[config.mk]
export PLATFORM = asap7
export DESIGN_NAME = mux_scan_reg_flat
export DESIGN_NICKNAME = d
export VERILOG_FILES = /design/src/rtl/mux_scan_reg_pkg.sv /design/src/rtl/mux_scan_reg_if.sv /design/src/rtl/mux_scan_reg_dwell_cnt.sv /design/src/rtl/mux_scan_reg.sv /design/src/flat_wrapper.sv
export SDC_FILE = /design/constraint.sdc
export NUM_CORES = 1
export LEC_CHECK = 0
export ABC_AREA = 1
export BUFFER_PORTS_ARGS = -buffer_cell BUFx2_ASAP7_75t_R
export CAP_MARGIN = 20
export CORE_MARGIN = 1
export CORE_UTILIZATION = 60
export CORNER = BC
export DETAILED_ROUTE_END_ITERATION = 12
export PLACE_DENSITY = 0.84
export SLEW_MARGIN = 10
export SYNTH_ARGS = -nofsm -noshare
export SYNTH_HDL_FRONTEND = slang
export SYNTH_HIERARCHICAL = 1
export SYNTH_MINIMUM_KEEP_SIZE = 0
export SYNTH_SLANG_ARGS = --single-unit
[constraint.sdc]
# times in ps, capacitances in fF
create_clock -name clk -period 727 [get_ports clk]
set_input_delay 145.4 -clock clk [delete_from_list [all_inputs] [get_ports clk]]
set_output_delay 145.4 -clock clk [all_outputs]
set_load 5 [all_outputs]
[src/rtl/mux_scan_reg_pkg.sv]
// Shared types and helpers for the registered channel mux (package mux_pkg).
package mux_pkg;

    typedef enum logic [1:0] {
        IDLE   = 2'd0,
        MANUAL = 2'd1,
        SCAN   = 2'd2
    } mux_state_t;

    localparam logic MODE_MANUAL = 1'b0;
    localparam logic MODE_SCAN   = 1'b1;

    // Pointer/select width; never narrower than one bit.
    function automatic int sel_width(input int n);
        return (n <= 2) ? 1 : $clog2(n);
    endfunction

endpackage

[src/rtl/mux_scan_reg_if.sv]
// Control/data bundle for mux_scan_reg. sel_err exists only with MUX_SEL_ERR_EN.
interface mux_scan_reg_if #(
    parameter int N_IN = 6,
    parameter int W    = 1
);
    import mux_pkg::*;

    localparam int SELW = sel_width(N_IN);

    logic                en;
    logic                mode;
    logic                freeze;
    logic [SELW-1:0]     sel;
    logic [N_IN*W-1:0]   in_data;
    logic [N_IN-1:0]     in_valid;
    logic [W-1:0]        out_data;
    logic                out_valid;
    logic [SELW-1:0]     out_ch;
    logic                scan_wrap;
`ifdef MUX_SEL_ERR_EN
    logic                sel_err;
`endif

    modport master (
        output en, mode, freeze, sel, in_data, in_valid,
        input  out_data, out_valid, out_ch, scan_wrap
`ifdef MUX_SEL_ERR_EN
        , sel_err
`endif
    );

    modport slave (
        input  en, mode, freeze, sel, in_data, in_valid,
        output out_data, out_valid, out_ch, scan_wrap
`ifdef MUX_SEL_ERR_EN
        , sel_err
`endif
    );

endinterface

[src/rtl/mux_scan_reg_dwell_cnt.sv]
// Per-channel dwell counter: tick marks the last cycle of a channel's dwell.
module mux_dwell_cnt
    import mux_pkg::*;
#(
    parameter int DWELL = 4
) (
    input  logic clk,
    input  logic rst,
    input  logic clr,
    input  logic hold,
    output logic tick
);
    localparam int CW = sel_width(DWELL);
    localparam logic [CW-1:0] LAST = CW'(DWELL - 1);

    logic [CW-1:0] cnt;

    // clr wins over the wrap so a fresh scan always starts a full dwell.
    assign tick = (cnt == LAST) && !hold && !clr;

    always_ff @(posedge clk or posedge rst) begin
        if (rst)
            cnt <= '0;
        else if (clr)
            cnt <= '0;
        else if (!hold)
            cnt <= (cnt == LAST) ? '0 : cnt + 1'b1;
    end

endmodule

[src/rtl/mux_scan_reg.sv]
// Registered N_IN x W channel mux with manual select and auto-scan.
// Optional sticky out-of-range select flag under `MUX_SEL_ERR_EN.
module mux_scan_reg
    import mux_pkg::*;
#(
    parameter int N_IN  = 6,
    parameter int W     = 1,
    parameter int DWELL = 4
) (
    input  logic          clk,
    input  logic          rst,
    mux_scan_reg_if.slave bus
);
    localparam int SELW = sel_width(N_IN);
    localparam logic [SELW-1:0] PTR_LAST = SELW'(N_IN - 1);

    logic [N_IN-1:0][W-1:0] chan;
    assign chan = bus.in_data;

    mux_state_t      state, state_nxt;
    logic [SELW-1:0] ptr, ptr_nxt;
    logic            entering, hold, tick;

    logic [W-1:0]    data_q, data_nxt;
    logic            valid_q, valid_nxt;
    logic [SELW-1:0] ch_q, ch_nxt;
    logic            wrap_q, wrap_nxt;

    function automatic logic in_range(input logic [SELW-1:0] s);
        return 32'(s) < N_IN;
    endfunction

    always_ff @(posedge clk or posedge rst) begin
        if (rst) state <= IDLE;
        else     state <= state_nxt;
    end

    always_comb begin
        state_nxt = IDLE;
        if (bus.en)
            state_nxt = (bus.mode == MODE_SCAN) ? SCAN : MANUAL;
    end

    assign entering = (state_nxt == SCAN) && (state != SCAN);
    // Counter only runs while actively scanning; leaving SCAN keeps its value.
    assign hold     = (state_nxt != SCAN) || bus.freeze;

    mux_dwell_cnt #(.DWELL(DWELL)) u_dwell (
        .clk  (clk),
        .rst  (rst),
        .clr  (entering),
        .hold (hold),
        .tick (tick)
    );

    always_comb begin
        ptr_nxt   = ptr;
        ch_nxt    = ch_q;
        data_nxt  = '0;
        valid_nxt = 1'b0;
        wrap_nxt  = 1'b0;
        case (state_nxt)
            MANUAL: begin
                ch_nxt = bus.sel;
                if (in_range(bus.sel)) begin
                    data_nxt  = chan[bus.sel];
                    valid_nxt = bus.in_valid[bus.sel];
                end
            end
            SCAN: begin
                if (entering) begin
                    ptr_nxt = in_range(bus.sel) ? bus.sel : '0;
                end else if (tick) begin
                    if (ptr == PTR_LAST) begin
                        ptr_nxt  = '0;
                        wrap_nxt = 1'b1;
                    end else begin
                        ptr_nxt = ptr + 1'b1;
                    end
                end
                // Output follows the updated pointer, giving one-cycle latency.
                ch_nxt    = ptr_nxt;
                data_nxt  = chan[ptr_nxt];
                valid_nxt = bus.in_valid[ptr_nxt];
            end
            default: ;
        endcase
    end

    always_ff @(posedge clk or posedge rst) begin
        if (rst) begin
            ptr     <= '0;
            data_q  <= '0;
            valid_q <= 1'b0;
            ch_q    <= '0;
            wrap_q  <= 1'b0;
        end else begin
            ptr     <= ptr_nxt;
            data_q  <= data_nxt;
            valid_q <= valid_nxt;
            ch_q    <= ch_nxt;
            wrap_q  <= wrap_nxt;
        end
    end

    assign bus.out_data  = data_q;
    assign bus.out_valid = valid_q;
    assign bus.out_ch    = ch_q;
    assign bus.scan_wrap = wrap_q;

`ifdef MUX_SEL_ERR_EN
    logic err_q;

    always_ff @(posedge clk or posedge rst) begin
        if (rst)
            err_q <= 1'b0;
        else if (state_nxt == IDLE)
            err_q <= 1'b0;
        else if (state_nxt == MANUAL && !in_range(bus.sel))
            err_q <= 1'b1;
    end

    assign bus.sel_err = err_q;
`endif

endmodule

[src/flat_wrapper.sv]
// flat-port wrapper written by rule: the top's interface ports become plain ports
module mux_scan_reg_flat import mux_pkg::*;
#(
    parameter int N_IN  = 6,
    parameter int W     = 1,
    parameter int DWELL = 4
)
  (clk, rst, bus_en, bus_mode, bus_freeze, bus_sel, bus_in_data, bus_in_valid, bus_out_data, bus_out_valid, bus_out_ch, bus_scan_wrap);
  mux_scan_reg_if #(.N_IN(N_IN), .W(W)) bus_i ();
  input  logic clk;
  input  logic rst;
  input wire logic [$bits(bus_i.en)-1:0] bus_en;
  input wire logic [$bits(bus_i.mode)-1:0] bus_mode;
  input wire logic [$bits(bus_i.freeze)-1:0] bus_freeze;
  input wire logic [$bits(bus_i.sel)-1:0] bus_sel;
  input wire logic [$bits(bus_i.in_data)-1:0] bus_in_data;
  input wire logic [$bits(bus_i.in_valid)-1:0] bus_in_valid;
  output wire logic [$bits(bus_i.out_data)-1:0] bus_out_data;
  output wire logic [$bits(bus_i.out_valid)-1:0] bus_out_valid;
  output wire logic [$bits(bus_i.out_ch)-1:0] bus_out_ch;
  output wire logic [$bits(bus_i.scan_wrap)-1:0] bus_scan_wrap;
  assign bus_i.en = bus_en;
  assign bus_i.mode = bus_mode;
  assign bus_i.freeze = bus_freeze;
  assign bus_i.sel = bus_sel;
  assign bus_i.in_data = bus_in_data;
  assign bus_i.in_valid = bus_in_valid;
  assign bus_out_data = bus_i.out_data;
  assign bus_out_valid = bus_i.out_valid;
  assign bus_out_ch = bus_i.out_ch;
  assign bus_scan_wrap = bus_i.scan_wrap;
  mux_scan_reg #(.N_IN(N_IN), .W(W), .DWELL(DWELL)) u_core (.clk(clk), .rst(rst), .bus(bus_i));
endmodule
==> impl_metrics.toml, run 1 <==
[global_route]
overflow = 0
grt_pass1_vias = 1269
grt_max_degree = 12
grt_pass1_wl_um = 544
gr-usage-all-layers = 0.0819

[sta]
tightest_slew_ps = 70.2
hold_viol = 0
fmax_ghz = 2.69
maxSlewViolCount = 0
timing.slew.headroom = 0.781
grt_setup_unrepaired = "no"
clock_skew_ps = 2.56
setup_viol = 0
holdWs_ps = 51.6
tns_ps = 0
finalCriticalPeriod_ps = 372
fin_crit_sh = 0.511

[clocking]
cts_buffers = 3
cts_resized = 0
cts_setup_buffers = 0
clock_sinks = 13
clockBufferDepth = 2
cts_root_buf = "BUFx2"
cts_tree = "done"
clk_pin_slew_worst_paths_ps = 17
clk_latency_ps = 31
ctsHtreeMaxLevel = 1
cts_hold_buf = 0

[outcome]
status = "completed"

[synth]
ys_warn_count = 34
yosysTopAreaCell = "DFFASRHQNx1"
synthesis.area_um2 = 17.2
ys_seq_elements = 13
yosys-top-cells-area = "DFFASRHQNx1, AOI21x1, INVx1, OAI21x1, NOR2x1"
avgSynthCellArea_um2 = 0.113
synth_cell_types = 22
yosys.area.top_type_share = 0.286
ys_seq_area_frac = 0.286
synthCells = 152

[setup_path]
critPathRequiredTime_ps = 752
critPathMaxStageDelay_ps = 31
r2r-end = "u_core/bus.out_valid"
startpoint_type = "input port"
critPathKind = "in2reg"
crit_path_max_fanout = 9
crit_arrival_ps = 397
r2r-start = "u_core/state[0]"
crit_family = "simple AND/OR/NAND/NOR gates"
ff2ff_setup_slack_ps = 447
path_cells = "BUFx2, NAND2x2, NOR2x2, NOR2x2, AND3x1, XOR2x2, OAI21x1, NAND2x2, NOR2x1, NOR2x1, NOR2x1, AOI21x1, OAI21x1"
crit_path_end_kind = "flop"
crit_slowest_cell = "XOR2x2"
path_common_cell = "NOR2x1"
cp_num_buf_inv = 1
r2r_cells = 13

[floorplan]
initial_core_util = 0.634
rows = 19
io_pins = 26
die_w_um = 7.36
die_h_um = 7.36
core_um2 = 27.1
die_area_um2 = 54.1

[route]
drtPass1Iterations = 2
avgViaCountPerCell = 5.85
drc = 0
num_vias = 1329
drt_first_iter_violations = 4
ant_nets = 0
wl_per_cell_um = 1.41
wirelength_um = 321

[place]
dpl.hpwl_um = 279
place_congestion = 0.486
port_buffers = 25
post_dp_cell_area_um2 = 20.4

[finish]
diodes = 0
fin_nets = 210
stdcell_area_um2 = 20.7
drive_above_1_share = 0.265
synthToLayoutAreaGrowth_pct = 20.2

[power_and_ir_drop]
sequentialPowerShare = 0.316
swShare = 0.450
p_per_area_mw_per_mm2 = 4140
comb_power_share = 0.494
p_switching_w = 0.0000385
p_leak_nw = 9.59
intPower_w = 0.0000471
ir_drop_mv = 1.90
p_clk_frac = 0.190
total_power_w = 0.0000856

[job]
maxCapViolations = 0

[worst_hold_path]
hp-start = "u_core/bus.out_ch[1]"
min_path_cells = 2
min_to = "u_core/bus.out_ch[1]"
hp-class = "reg2reg"
power by group through the flow:
| stage | combinational, W | sequential, W | clock, W |
|---|---|---|---|
| 2_1_floorplan | 0.0000362 | 0.0000265 | 0 |
| 3_3_place_gp | 0.0000414 | 0.0000275 | 0 |
| 3_5_place_dp | 0.0000422 | 0.0000276 | 0 |
| 4_1_cts | 0.0000423 | 0.0000270 | 0.0000164 |
| 5_1_grt | 0.0000441 | 0.0000272 | 0.0000170 |
| 6_report | 0.0000423 | 0.0000270 | 0.0000163 |
cells in the mapped netlist, drive strengths merged:
cell and n:
AND3 1, NOR2 19, AO21 11, NAND3 1, XOR2 2, BUF 3, AO221 3, OR2 1
OA21 6, INV 38, NAND2 17, AND2 2, AND4 1, DFFASRHQN 13, AOI21 19, OAI21 13
TIEHI 2
area by class of cell:
cell class,count,area (µm²)
Clock buffer,4,0.292
Fill cell,156,6.44
Inverter,38,1.75
Multi-Input combinational cell,96,10.2
Sequential cell,13,4.93
Tap cell,38,1.11
Tie cell,13,0.569
Timing Repair Buffer,25,1.82
logic make-up after synthesis:
kind of cell | Yosys count | synth area share
AOI/OAI and AO/OA | 52 | 0.334
other | 2 | 0.00508
DFF | 13 | 0.286
and+or+nand+nor | 42 | 0.242
buffers and inverters | 41 | 0.114
xor gates and xnor gates | 2 | 0.0186
per-layer routing:
metal	wire length, µm	track usage	share of wire	vias to the layer above
M3	168	0.182	0.52	70
M4	35	0.0322	0.11	9
M6	0	0	0	0
M1	-	-	-	535
M7	0	0	0	-
M5	9	0.0255	0.028	0
M2	108	0.156	0.34	715
sequential cells by signal, summed over array words and instances (netlist names):
register,flops
u_core/bus.scan_wrap,1
u_core/bus.out_data,1
u_core/bus.out_ch,3
u_core/bus.out_valid,1
u_core/ptr,3
u_core/u_dwell/cnt,2
u_core/state,2
stage by stage:
step | util | cells | setup slack (ps)
finish | 0.763 | 227 | 355
global route | 0.763 | 227 | 349
CTS | 0.763 | 227 | 359
detailed placement | 0.752 | 223 | 327
global placement | 0.752 | 223 | 335
floorplan | - | 163 | 368
layout by cell type (no fill, tap or decap), drive strengths merged:
master and instances:
OAI21 13, INV 38, AO221 3, AND3 1, AND2 2, NAND3 1
AO21 11, DFFASRHQN 13, AOI21 19, TIEHI 13, BUF 29, OR2 1
NAND2 17, OA21 6, XOR2 2, NOR2 19, AND4 1
worst max-delay path by stage:
stage	startpoint	to	slack, ps	depth (start not counted)
global route	bus_en	u_core/bus.out_valid	349	13
CTS	bus_en	u_core/bus.out_valid	359	13
floorplan	bus_en	u_core/bus.out_data	368	12
detailed placement	bus_en	u_core/bus.out_valid	327	13
global placement	bus_en	u_core/bus.out_data	335	13
finish	bus_en	u_core/bus.out_valid	355	13
worst reg2reg max path, stage delays in order (launching register included):
cell and delay (ps):
DFFASRHQNx1 47, INVx1 10, NOR2x1 19, NOR2x2 26, NOR2x2 14, AND3x1 28
XOR2x2 32, OAI21x1 26, NAND2x2 26, NOR2x1 11, NOR2x1 9, NOR2x1 10
AOI21x1 12, OAI21x1 8
(Power assumes the default switching activity.)
==> run 2, diff against run 1 <==
Settings changed: ABC_AREA 1 to 0, CORE_UTILIZATION 60 to 54, PLACE_DENSITY 0.84 to 0.79.
Clock period 727 ps to 355 ps, I/O delays scaled along.
==> impl_metrics.toml, run 2 <==
[setup_path]
crit_slowest_cell = "OR3x2"
crit_path_end_kind = "flop"
r2r_cells = 12
critPathKind = "in2reg"
crit_path_max_fanout = 8
startpoint_type = "input port"
ff2ff_setup_slack_ps = 93
path_cells = "BUFx2, NAND2x2, AO21x2, INVx4, OR4x1, INVx2, INVx1, AND2x2, OR3x2, NAND2x2, AO21x1, AO22x1, AO221x1"
critPathMaxStageDelay_ps = 33
critPathRequiredTime_ps = 371
path_common_cell = "NAND2x2"
r2r-end = "u_core/bus.out_data"
crit_arrival_ps = 309
r2r-start = "u_core/state[1]"
crit_start = "bus_en"

[global_route]
gr-usage-all-layers = 0.0713
grt_pass1_vias = 1130
grt_max_degree = 13
grt_pass1_wl_um = 465
overflow = 0

[clocking]
cts_tree = "done"
clk_pin_slew_worst_paths_ps = 17
cts_root_buf = "BUFx2"
ctsHtreeMaxLevel = 1
cts_resized = 0
cts_buffers = 3
clk_latency_ps = 30
clockBufferDepth = 2
cts_hold_buf = 0
cts_setup_buffers = 0
clock_sinks = 13

[synth]
ys_seq_elements = 13
synthMostInstantiatedCell = "INVx1"
synthTopCellsByCount = "INVx1, AO21x1, DFFASRHQNx1, AND3x1, OA211x2"
synthCells = 119
synthesis.area_um2 = 14.1
synth-main-ff-cell = "DFFASRHQNx1"
synthArstFlopShare = 1.00
synth_cell_types = 26
yosys-top-cells-area = "DFFASRHQNx1, AO21x1, OA211x2, INVx1, AND3x1"
yosys.area.top_type_share = 0.350
avgSynthCellArea_um2 = 0.118
yosysTopAreaCell = "DFFASRHQNx1"
ys_warn_count = 34
ys_seq_area_frac = 0.350

[finish]
final_common_cell = "BUFx2"
fin_nets = 179
stdcell_area_um2 = 17.7
drive_above_1_share = 0.380
final_cell_mix = "BUFx2, INVx1, AO21x1, DFFASRHQNx1, TIEHIx1"
diodes = 0
final_cells = 194
fillers = 151
synthToLayoutAreaGrowth_pct = 25.3

[floorplan]
io_pins = 26
initial_core_util = 0.572
die_area_um2 = 50.5
die_w_um = 7.11
rows = 18
die_h_um = 7.11
core_um2 = 24.7

[route]
avgViaCountPerCell = 5.93
wl_per_cell_um = 1.36
wirelength_um = 263
drt_first_iter_violations = 33
drtPass1Iterations = 2
num_vias = 1150
ant_nets = 0
drc = 0

[power_and_ir_drop]
p_clk_frac = 0.196
swShare = 0.371
total_power_w = 0.000162
p_per_area_mw_per_mm2 = 9190
ir_drop_mv = 4.62
p_leak_nw = 8.84
p_switching_w = 0.0000601
sequentialPowerShare = 0.368
intPower_w = 0.000102
comb_power_share = 0.436

[sta]
tns_ps = 0
fmax_ghz = 3.41
finalCriticalPeriod_ps = 293
worst_slack_ps = 61.8
timing.slew.headroom = 0.800
maxSlewViolCount = 0
tightest_slew_ps = 63.9
hold_viol = 0
clock_skew_ps = 2.42
setup_viol = 0
fin_crit_sh = 0.826
grt_setup_unrepaired = "no"

[place]
port_buffers = 25
dpl.hpwl_um = 222
place_congestion = 0.484
dp_cells = 190
pre_cts_slack_ps = 34.3
post_dp_cell_area_um2 = 17.4

[worst_hold_path]
hp-class = "in2async"

[outcome]
status = "completed"

[job]
maxCapViolations = 0
## run 2: cell types whose count changed in the layout (fill, tap and decap cells not counted), moves of 3 or more
cell     delta
NOR2x1     -14
NAND2x2     -3
AOI21x1    -17
OAI21x1     -8
INVx1      -12
NAND2x1     -5
AND2x2      +5
AND3x1      +8
OA211x2     +9
## run 2: cell families (layout without fill, tap and decap cells)
| kind of cell | count (synthesis) | in the layout | synth area share |
|---|---|---|---|
| other | 2 | 13 | 0.00620 |
| AO/OA/AOI/OAI | 39 | 39 | 0.296 |
| buffers and inverters | 26 | 54 | 0.0869 |
| flip-flops | 13 | 13 | 0.350 |
| XOR/XNOR | 1 | 1 | 0.0124 |
| AND/OR/NAND/NOR | 38 | 38 | 0.249 |
## run 2: how the worst max path moves through the flow
stage | to
floorplan | u_core/bus.out_valid
global placement | u_core/bus.out_valid
detailed placement | u_core/bus.out_valid
CTS | u_core/bus.out_data
global route | u_core/bus.out_data
finish | u_core/bus.out_data
## run 2: cell type report
class | count | area, µm² | share of cell area
multi-input cells | 78 | 7.86 | 0.445
flip-flops and latches | 13 | 4.93 | 0.279
repair buffers | 25 | 1.82 | 0.103
inverters | 25 | 1.15 | 0.0652
well taps | 36 | 1.05 | 0.0594
tie cells | 13 | 0.569 | 0.0322
clock buffers | 4 | 0.292 | 0.0165
## run 2: per-layer routing
metal	wire [µm]	GRT usage	share of wire	up-vias
M7	0	0	0	-
M1	-	-	-	464
M6	0	0	0	0
M4	17	0.0175	0.065	17
M5	17	0.0427	0.065	0
M3	128	0.139	0.49	45
M2	100	0.150	0.38	624
## run 2: critical path: cells and delay by family
| kind | cells | cell delay, ps |
|---|---|---|
| AO/OA/AOI/OAI | 4 | 78 |
| buffers and inverters | 4 | 41 |
| AND/OR/NAND/NOR | 5 | 115 |
## run 2: per-stage QoR
step	util	hold slack (ps)
after floorplan	-	37.4
after global placement	0.704	39.1
after detailed placement	0.704	39.9
after CTS	0.716	36.9
after global routing	0.716	36.5
final	0.716	37.4
## run 2: power groups by stage
stage,sequential (W),clock (W),combinational [W]
after CTS,0.0000597,0.0000324,0.0000708
final,0.0000598,0.0000318,0.0000707
after global routing,0.0000603,0.0000348,0.0000739
after global placement,0.0000607,0,0.0000698
after detailed placement,0.0000608,0,0.0000703
after floorplan,0.0000597,0,0.0000563
==> run 3, diff against run 2 <==
Clock period 355 ps to 285 ps, I/O delays scaled along.
==> impl_metrics.toml, run 3 (same netlist as run 2, synthesis figures left out) <==
[floorplan]
core_um2 = 24.7
initial_core_util = 0.572
die_w_um = 7.11
die_h_um = 7.11
io_pins = 26
die_area_um2 = 50.5
rows = 18

[setup_path]
crit_slowest_cell = "OA211x2"
crit_path_max_fanout = 5
path_cells = "BUFx2, NAND2x2, AO21x2, INVx4, OR4x1, INVx2, INVx1, OR4x1, OA21x2, OA21x2, OA211x2, AO22x1, AO221x1"
cp_num_buf_inv = 4
startpoint_type = "input port"
critPathKind = "in2reg"
crit_path_end_kind = "flop"
crit_family = "compound AO/OA/AOI/OAI gates"
crit_arrival_ps = 281
ff2ff_setup_slack_ps = 30
critPathMaxStageDelay_ps = 30
critPathRequiredTime_ps = 310

[worst_hold_path]
hp-class = "in2async"

[clocking]
cts_setup_buffers = 0
cts_resized = 0
cts_root_buf = "BUFx2"
cts_hold_buf = 0
cts_buffers = 3
clock_sinks = 13
clk_pin_slew_worst_paths_ps = 17
clk_latency_ps = 30
cts_tree = "done"
clockBufferDepth = 2
ctsHtreeMaxLevel = 1

[route]
wirelength_um = 269
ant_nets = 0
avgViaCountPerCell = 5.81
drc = 0
wl_per_cell_um = 1.31
num_vias = 1191
drt_first_iter_violations = 18
drtPass1Iterations = 2

[power_and_ir_drop]
ir_drop_mv = 5.63
p_per_area_mw_per_mm2 = 11300
p_leak_nw = 9.77

[sta]
clock_skew_ps = 2.22
tightest_slew_ps = 61.6
tns_ps = 0
holdWs_ps = 23.8
fmax_ghz = 3.90
setup_viol = 0
timing.slew.headroom = 0.808
fin_crit_sh = 0.899
hold_viol = 0
maxSlewViolCount = 0
finalCriticalPeriod_ps = 256
grt_setup_unrepaired = "no"

[place]
dpl.hpwl_um = 237
port_buffers = 25
post_dp_cell_area_um2 = 18.3
place_congestion = 0.485

[job]
maxCapViolations = 0

[finish]
fin_nets = 190
fin_util = 0.755
synthToLayoutAreaGrowth_pct = 32.2
final_common_cell = "BUFx2"
drive_above_1_share = 0.420
stdcell_area_um2 = 18.6
diodes = 0
final_cell_mix = "BUFx2, INVx1, AO21x1, DFFASRHQNx1, TIEHIx1"

[global_route]
gr-usage-all-layers = 0.0729
grt_max_degree = 13
overflow = 0
grt_pass1_wl_um = 484
grt_pass1_vias = 1247

[outcome]
status = "completed"
-- run 3: per-stage QoR --
step                worst slack (ps)  total power (W)  instances
finish                          28.8         0.000211        205
global route                    23.1         0.000218        205
CTS                             29.7         0.000211        205
detailed placement            -0.975         0.000172        201
global placement                1.31         0.000171        201
floorplan                       12.0         0.000145        130
-- run 3: worst reg2reg max path, stage delays in order, from the launching register on --
cell and delay [ps]:
DFFASRHQNx1 40, INVx1 10, AO21x2 21, INVx4 6, OR4x1 27, INVx2 6
INVx1 9, OR4x1 27, OA21x2 13, OA21x2 21, OA211x2 30, AO22x1 19
AO221x1 22
-- run 3: layout make-up --
class | instances | area, µm²
well taps | 36 | 1.05
repair buffers | 36 | 2.78
flip-flops and latches | 13 | 4.93
multi-input cells | 78 | 7.86
clock buffers | 4 | 0.292
fillers | 141 | 6.04
inverters | 25 | 1.15
tie cells | 13 | 0.569
-- run 3: layer usage --
layer | vias to the layer above | GRT usage | wire (µm)
M1 | 486 | - | -
M2 | 618 | 0.144 | 93
M3 | 69 | 0.154 | 135
M4 | 18 | 0.0184 | 25
M5 | 0 | 0.0384 | 15
M6 | 0 | 0 | 0
M7 | - | 0 | 0
-- run 3: path summary, 6_finish.rpt --
check | end | start | depth (start not counted)
max | u_core/bus.out_valid | bus_en | 13
min | u_core/u_dwell/cnt[1] | rst | 2
max reg2reg | u_core/bus.out_valid | u_core/state[1] | 12
min reg2reg | u_core/bus.out_ch[2] | u_core/bus.out_ch[2] | 1
max in group asynchronous | u_core/state[0] | rst | 2
min in group clk | u_core/bus.out_ch[2] | u_core/bus.out_ch[2] | 1
-- run 3: power by group --
group          internal [W]  switching [W]  leakage, nW
registers         0.0000652     0.00000921         1.47
clock network     0.0000187      0.0000212        0.174
logic             0.0000507      0.0000463         8.13
total              0.000135      0.0000767         9.77
